--- src/rtl/tf_gen_ctrl_pkg.sv ---
// Shared types for the twiddle-factor generator sequencer.
package tf_ctrl_pkg;

  typedef enum logic [2:0] {
    IDLE, LOAD_BASE, LOAD_CONST, DELAY, RUN, UPDATE, DONE
  } state_e;

  // Butterfly reads per group for a given stage; later stages reuse the last size.
  function automatic int grp_size(input int stage, input int g0, input int g1, input int g2);
    case (stage)
      0:       return g0;
      1:       return g1;
      default: return g2;
    endcase
  endfunction

endpackage

--- src/rtl/tf_gen_ctrl_bu_counter.sv ---
// Butterfly-read counters: reads in the current group and reads in the current stage.
module tf_bu_counter #(
  parameter int BU_TOTAL = 512
)(
  input  logic                        clk,
  input  logic                        rst,
  input  logic                        en,
  input  logic                        clr_bu,
  input  logic                        clr_sw,
  input  logic [$clog2(BU_TOTAL)-1:0] grp_last,
  output logic                        grp_end,
  output logic                        stage_end
);

  localparam int BW = $clog2(BU_TOTAL);
  localparam int SW = $clog2(BU_TOTAL + 1);

  logic [BW-1:0] bu_cnt;
  logic [SW-1:0] sw_cnt;

  always_ff @(posedge clk or posedge rst) begin
    if (rst) begin
      bu_cnt <= '0;
      sw_cnt <= '0;
    end else begin
      if (clr_bu)  bu_cnt <= '0;
      else if (en) bu_cnt <= bu_cnt + 1'b1;
      if (clr_sw)  sw_cnt <= '0;
      else if (en) sw_cnt <= sw_cnt + 1'b1;
    end
  end

  assign grp_end   = (bu_cnt == grp_last);
  assign stage_end = (sw_cnt == SW'(BU_TOTAL));

endmodule

--- src/rtl/tf_gen_ctrl.sv ---
// Sequencer for TF_gen: loads base rows and constants from the init ROM, then
// issues per-butterfly read strobes and end-of-group base-update strobes.
module tf_gen_ctrl
  import tf_ctrl_pkg::*;
#(
  parameter int DW        = 32,
  parameter int BANK_NUM  = 15,
  parameter int CONST_NUM = 14,
  parameter int K         = 3,
  parameter int BU_TOTAL  = 512,
  parameter int GRP0      = 512,
  parameter int GRP1      = 32,
  parameter int GRP2      = 2,
  parameter int START_DLY = 2
)(
  input  logic                      clk,
  input  logic                      rst,
  input  logic                      start,
  input  logic                      bu_ready,
  output logic [$clog2(K)-1:0]      base_addr,
  input  logic [BANK_NUM*DW-1:0]    base_row,
  input  logic [CONST_NUM*DW-1:0]   const_row,
  output logic                      tf_init_base,
  output logic                      tf_init_const,
  output logic                      tf_ren,
  output logic                      tf_wen,
  output logic [DW-1:0]             it_depth_cnt,
  output logic [BANK_NUM*DW-1:0]    tf_base_in,
  output logic [CONST_NUM*DW-1:0]   tf_const_in,
  output logic                      busy,
  output logic                      done
);

  localparam int AW      = $clog2(K);
  localparam int BW      = $clog2(BU_TOTAL);
  localparam int CNT_MAX = (K > START_DLY) ? K : START_DLY;
  localparam int CW      = $clog2(CNT_MAX + 1);

  if ((BU_TOTAL % GRP0) != 0 || (BU_TOTAL % GRP1) != 0 || (BU_TOTAL % GRP2) != 0) begin : g_bad_grp
    $error("tf_gen_ctrl: BU_TOTAL must be divisible by every group size");
  end

  state_e          state, state_nx;
  logic [CW-1:0]   cnt, cnt_nx;
  logic [AW-1:0]   stage, stage_nx;
  logic            clr_sw, grp_end, stage_end;
  logic [BW-1:0]   grp_last;

  // cnt is the row about to be loaded, so the ROM row lands on the same edge as the strobe.
  assign base_addr = AW'(cnt);
  assign grp_last  = BW'(grp_size(int'(stage), GRP0, GRP1, GRP2) - 1);

  tf_bu_counter #(.BU_TOTAL(BU_TOTAL)) u_bu_counter (
    .clk       (clk),
    .rst       (rst),
    .en        (state == RUN && tf_ren),
    .clr_bu    (state == UPDATE),
    .clr_sw    (clr_sw),
    .grp_last  (grp_last),
    .grp_end   (grp_end),
    .stage_end (stage_end)
  );

  always_comb begin
    state_nx = state;
    cnt_nx   = '0;
    stage_nx = stage;
    clr_sw   = 1'b0;
    case (state)
      IDLE:       if (start) state_nx = LOAD_BASE;
      LOAD_BASE:  if (cnt == CW'(K)) state_nx = LOAD_CONST;
      LOAD_CONST: state_nx = DELAY;
      DELAY:      if (cnt == CW'(START_DLY - 1)) state_nx = RUN;
      RUN:        if (tf_ren && grp_end) state_nx = UPDATE;
      UPDATE: begin
        if (!stage_end) begin
          state_nx = RUN;
        end else if (int'(stage) < K - 1) begin
          stage_nx = stage + 1'b1;
          clr_sw   = 1'b1;
          state_nx = RUN;
        end else begin
          state_nx = DONE;
        end
      end
      DONE: begin
        state_nx = IDLE;
        stage_nx = '0;
        clr_sw   = 1'b1;
      end
      default: state_nx = IDLE;
    endcase
    if (state_nx == LOAD_BASE || (state == DELAY && state_nx == DELAY))
      cnt_nx = cnt + 1'b1;
  end

  // Outputs are registered from the next state so they line up with the phase they describe.
  always_ff @(posedge clk or posedge rst) begin
    if (rst) begin
      state         <= IDLE;
      cnt           <= '0;
      stage         <= '0;
      tf_init_base  <= 1'b0;
      tf_init_const <= 1'b0;
      tf_ren        <= 1'b0;
      tf_wen        <= 1'b0;
      done          <= 1'b0;
      busy          <= 1'b0;
      it_depth_cnt  <= '0;
      tf_base_in    <= '0;
      tf_const_in   <= '0;
    end else begin
      state         <= state_nx;
      cnt           <= cnt_nx;
      stage         <= stage_nx;
      tf_init_base  <= (state_nx == LOAD_BASE);
      tf_init_const <= (state_nx == LOAD_CONST);
      tf_ren        <= (state_nx == RUN) && bu_ready;
      tf_wen        <= (state_nx == UPDATE);
      done          <= (state_nx == DONE);
      busy          <= (state_nx != IDLE);
      if (state_nx == LOAD_BASE) begin
        tf_base_in   <= base_row;
        it_depth_cnt <= DW'(cnt);
      end
      if (state_nx == LOAD_CONST) begin
        tf_const_in  <= const_row;
        it_depth_cnt <= '0;
      end
      if (state_nx == RUN || state_nx == UPDATE)
        it_depth_cnt <= DW'(stage_nx);
    end
  end

endmodule

--- config.mk ---
export PLATFORM = ihp-sg13g2
export DESIGN_NAME = tf_gen_ctrl
export DESIGN_NICKNAME = d
export VERILOG_FILES = /design/src/rtl/tf_gen_ctrl_pkg.sv /design/src/rtl/tf_gen_ctrl_bu_counter.sv /design/src/rtl/tf_gen_ctrl.sv
export SDC_FILE = /design/constraint.sdc
export NUM_CORES = 2
export LEC_CHECK = 0
export BUFFER_PORTS_ARGS = -buffer_cell sg13g2_buf_1
export CORE_AREA = 18 18 626 629
export DETAILED_ROUTE_END_ITERATION = 6
export DIE_AREA = 0 0 644 647
export RECOVER_POWER = 25
export SKIP_LAST_GASP = 1
export SYNTH_ARGS = -nofsm -noshare
export SYNTH_HDL_FRONTEND = slang
export SYNTH_SLANG_ARGS = --single-unit
--- constraint.sdc ---
create_clock -name clk -period 22.1 [get_ports clk]
set_input_delay 3.315 -clock clk [delete_from_list [all_inputs] [get_ports clk]]
set_output_delay 3.315 -clock clk [all_outputs]
set_load 0.05 [all_outputs]
=== After elaboration in Yosys (flattened, before gate mapping) ===
Index checks and enable logic that the tools add are counted.

* $add $sub $neg: 5
* Order comparisons: 1
* Equality and inequality tests: 17
* Mux-type cells: 22
* Reductions and logical operators: 12

{| class="wikitable"
|+ Operator list
! cell !! number
|-
| 32-bit two-way mux || 3
|-
| 10-bit two-way mux || 2
|-
| 3-bit == test (second input constant) || 6
|-
| 9-bit two-way mux || 2
|-
| 3-bit case mux with 6 select lines || 1
|-
| 3-bit by 2-bit == test with 1-bit output (second input constant) || 4
|-
| 3-bit two-way mux || 4
|-
| 6-bit case mux with 2 select lines || 1
|-
| 10-bit by 1-bit adder with 10-bit output (second input constant) || 1
|-
| 10-bit == test (second input constant) || 1
|-
| 2-bit two-way mux || 5
|-
| 9-bit by 1-bit adder with 9-bit output (second input constant) || 1
|-
| 9-bit == test || 1
|-
| 9-bit by 2-bit subtractor with 9-bit output (second input constant) || 1
|-
| 3-bit by 1-bit == test with 1-bit output (second input constant) || 2
|-
| 3-bit nonzero test || 2
|-
| 2-bit by 1-bit adder with 2-bit output (second input constant) || 2
|-
| 2-bit by 1-bit == test with 1-bit output (second input constant) || 2
|-
| 1-bit logical AND || 4
|-
| 2-bit case mux with 2 select lines || 1
|-
| 2-bit nonzero test || 2
|-
| 3-bit zero test || 1
|-
| 2-bit == test (second input constant) || 1
|-
| 2-bit zero test || 1
|-
| 4 further kinds || 6
|}

* Bits in registers: 992
* Bits of input ports: 932
* Output and inout bits: 968

=== Longest topological paths before layout ===
* Word-level depth: 11
* Depth in mapped cells: 8
* Gate-level depth less buffers: 5

=== Modules after synthesis ===
Synthesis repeated with hierarchy kept, for this count alone.

* Cell total of the unflattened synthesis: 2203
* Area, all modules: 70413.2 µm²

{| class="wikitable"
|+ Modules (own cells, without submodules)
! module !! instances !! cells each !! area each (µm²) !! sequential area each (µm²)
|-
| tf_gen_ctrl || 1 || 2091 || 68464.5 || 46196.4
|-
| tf_bu_counter || 1 || 112 || 1948.7 || 930.8
|}

=== Least setup slack after synthesis ===
No wires, ideal clock.

* Path type: input to register
* Start: input start
* End: register tf_base_in[100]
* Arrival time: 4.059 ns
* Data required time: 21.977 ns
* Setup slack: 17.917 ns
* Cell stages on the path: 8
* Cells stage by stage: buf_2 > or2_1 > and2_1 > nand2_1 > buf_8 > buf_16 > buf_8 > mux2_1

* Cells in the longest elaborated chain, start to end: 3

{| class="wikitable"
|+ Ends and longest elaborated chain
! item !! RTL line !! source
|-
| from (decl) || tf_gen_ctrl.sv:18 || <nowiki>input logic start,</nowiki>
|-
| 3-bit two-way mux || tf_gen_ctrl.sv:70 || <nowiki>IDLE: if (start) state_nx = LOAD_BASE;</nowiki>
|-
| 3-bit case mux with 6 select lines || tf_gen_ctrl.sv:69 || <nowiki>case (state)</nowiki>
|-
| 3-bit by 1-bit == test with 1-bit output || tf_gen_ctrl.sv:122 || <nowiki>if (state_nx == LOAD_BASE) begin</nowiki>
|-
| to (signal assigned) || tf_gen_ctrl.sv:123 || <nowiki>tf_base_in <= base_row;</nowiki>
|-
| to (decl) || tf_gen_ctrl.sv:28 || <nowiki>output logic [BANK_NUM*DW-1:0] tf_base_in,</nowiki>
|}

Every way passes these cells.
A chain may end at the register's enable or synchronous reset.

=== Worst setup path in the final report ===
* Start: input start
* End: register tf_base_in[302]

The elaborated chain is that of the path after synthesis.

==> impl_metrics.toml <==
[timing]
whs_ns = 0.312
setup_violations = 0
tightestPinTransition_ns = 0.773
rsz0062_at_grt = "false"
hold_viol_final = 0
min_period_ns = 5.92
drv_slew = 0
fin_setup_tns_ns = 0
drv_fanout = 1
slew_headroom_pct = 69.2
fin_crit_sh_pct = 26.8
fmax_ghz = 0.169
skew_ns = 0.0779

[floorplanning]
core_area_mm2 = 0.370
dieWidth_um = 644
tapCellCount = 0
dieArea_mm2 = 0.417
ioPinCount = 1900
std_cell_rows = 161
die_y_um = 647
start_util_pct = 18.6

[grt]
grt_pass1_wl_mm = 434
grtUsageTotal_pct = 10.7
grtUsagemetal2_pct = 26.1
grt_overflow = 0
grt_busiest_layer = "Metal2"
grt_pass1_vias = 30299
antenna_found_initial = 55
use_metal4_pct = 0.513
metal3_usage_pct = 16.8
grt_start_max_net_pins = 17

[synthesis]
ys_seq_area_share_pct = 68.7
synthDistinctLibCells = 35
yosysWarnings = 1
syn_avg_cell_area_um2 = 31.0
yosys.area.top_type_share_pct = 68.7
syn_area_mm2 = 0.0686
syn_inst = 2215
synth_seq_cells = 962
synthFlopType = "dfrbpq_1"
synth_top_area_cell = "dfrbpq_1"
synth_area_leaders = "dfrbpq_1, mux2_1, buf_8"

[route]
route.metal4.wl_mm = 8.86
dr_total_vias = 28620
ant_nets = 0
drt_pass1_iterations = 4
metal3_length_mm = 156
drc = 0
drt_iter0_markers = 1985
vias_per_cell = 6.45
wl_metal2_mm = 194
wire_per_inst_um = 81.5
totalWireLength_mm = 361

[critical_path]
critPathMaxStageDelay_ns = 0.28
startpoint_type = "input pin"
critical_path_required_ns = 22.41
crit_chain = "buf_1 > or2_1 > and2_1 > nand2_1 > buf_1 > buf_1 > buf_1 > buf_1 > buf_1 > buf_1 > buf_1 > buf_1 > buf_1 > mux2_1"
cp-end-kind = "flop"
cp_common_cell = "buf_1"
slowest_stage = "buf_1"
worstSetupPathType = "in -> reg"
cp_max_fo = 8
arrival_ns = 6.23

[clock_network]
hold_buffers = 0
h-tree-depth = 5
clock_sinks = 962
clk_path_buf_depth = 4
root_buffer = "buf_16"
cts_tree = "done"
clock_latency_ns = 0.48
postCtsSetupRepairBufs = 0
path_clk_slew_ns = 0.02
cts_made_buffers = 170
cts_resized = 0

[layout]
final_nets = 5359
drive_gt1_share_pct = 4.17
final_common_cell = "buf_1"
fillers = 24782
syn_to_final_growth_pct = 30.5
utilization_pct = 24.2
final_cell_mix = "buf_1, dfrbpq_1, mux2_1"

[status]
outcome = "complete, but fails checks"
violations = "max-fanout violations"

[job]
max_cap_violations = 0

[power]
swShare_pct = 39.1
peakVddDrop_mv = 1.35
switching_power_w = 0.00371
p_clk_share_pct = 18.8
seq_power_share_pct = 41.3
p_comb_share_pct = 40.0
p_leak_nw = 18200
intPower_w = 0.00576
power.density_mw_per_mm2 = 106

[hold_path]
hp-class = "reg -> reg"

[place]
io_buffers = 1869
place_congestion = 0.698
hpwlAfterDp_mm = 328
## per-layer routing
layer | up-vias | share of wire, %
Metal3 | 824 | 43
Metal2 | 14671 | 54
Metal5 | - | 0.81
Metal4 | 118 | 2.4
Metal1 | 13007 | -
## Yosys cell counts (all sizes together), types with 7 or more instances
cell type / count
nand4: 9
inv: 14
dfrbpq: 962
buf: 166
xnor2: 7
xor2: 11
nand2b: 7
nand2: 16
nand3: 8
o21ai: 8
nor4: 7
nor2: 28
mux2: 929
nor3: 10
## flip-flops by register name (all words and copies together), names as in the netlist
name / flops
tf_ren: 1
stage: 2
tf_const_in: 448
u_bu_counter.sw_cnt: 10
u_bu_counter.bu_cnt: 9
tf_wen: 1
tf_init_const: 1
state: 3
tf_init_base: 1
tf_base_in: 480
it_depth_cnt: 2
base_addr: 2
done: 1
busy: 1
## cell families after synthesis
family	Yosys count	share of synthesized area, %
compound gates	21	0.320
other cells	1	0.0106
xor+xnor	18	0.381
mux	929	24.6
flops	962	68.7
simple gates	104	1.43
buf+inv	180	4.62
## worst max-delay path, delay by kind of cell
family / cells / cell delay (ns)
buffers and inverters: 10 / 2.34
and+or+nand+nor: 3 / 0.37
muxes: 1 / 0.21
## power by group through the flow
stage / logic (W) / clock network, W / registers [W]
2_1_floorplan: 0.00120 / 0 / 0.00537
3_3_place_gp: 0.00382 / 0 / 0.00391
3_5_place_dp: 0.00384 / 0 / 0.00392
4_1_cts: 0.00384 / 0.00177 / 0.00391
5_1_grt: 0.00395 / 0.00184 / 0.00398
6_report: 0.00379 / 0.00178 / 0.00391
## metrics by stage
step | cell area (um^2) | cells | power [W] | worst slack [ns]
finish | 89600 | 4437 | 0.00949 | 16.18
global route | 89600 | 4437 | 0.00977 | 16.16
CTS | 89600 | 4435 | 0.00952 | 16.34
detailed placement | 81500 | 4255 | 0.00776 | 15.71
global placement | 81500 | 4255 | 0.00774 | 15.75
floorplan | 68800 | 2244 | 0.00657 | 2.47
## final cells by class
class	instances	area (um^2)	share of cell area (%)
clock inverters	2	12.7	0.0142
inverters	14	76.2	0.0851
flip-flops and latches	962	47100	52.6
multi-input cells	1072	18300	20.4
tie cells	30	218	0.243
repair buffers	2177	15800	17.6
diodes	2	10.9	0.0122
clock buffers	178	8050	8.99
## worst paths after layout
| check | slack (ns) | cells past startpoint | end | startpoint |
|---|---|---|---|---|
| max | 16.18 | 14 | tf_base_in[302]$_DFFE_PP0P_ | start |
| max in group asynchronous | 16.60 | 12 | tf_base_in[111]$_DFFE_PP0P_ | rst |
| min reg2reg | 0.31 | 1 | tf_base_in[243]$_DFFE_PP0P_ | tf_base_in[243]$_DFFE_PP0P_ |
| min in group asynchronous | 3.19 | 2 | tf_const_in[347]$_DFFE_PP0P_ | rst |
| max reg2reg | 18.55 | 11 | tf_const_in[340]$_DFFE_PP0P_ | state[2]$_DFF_PP0_ |
| min | 0.31 | 1 | tf_base_in[243]$_DFFE_PP0P_ | tf_base_in[243]$_DFFE_PP0P_ |
(Power assumes the default switching activity.)
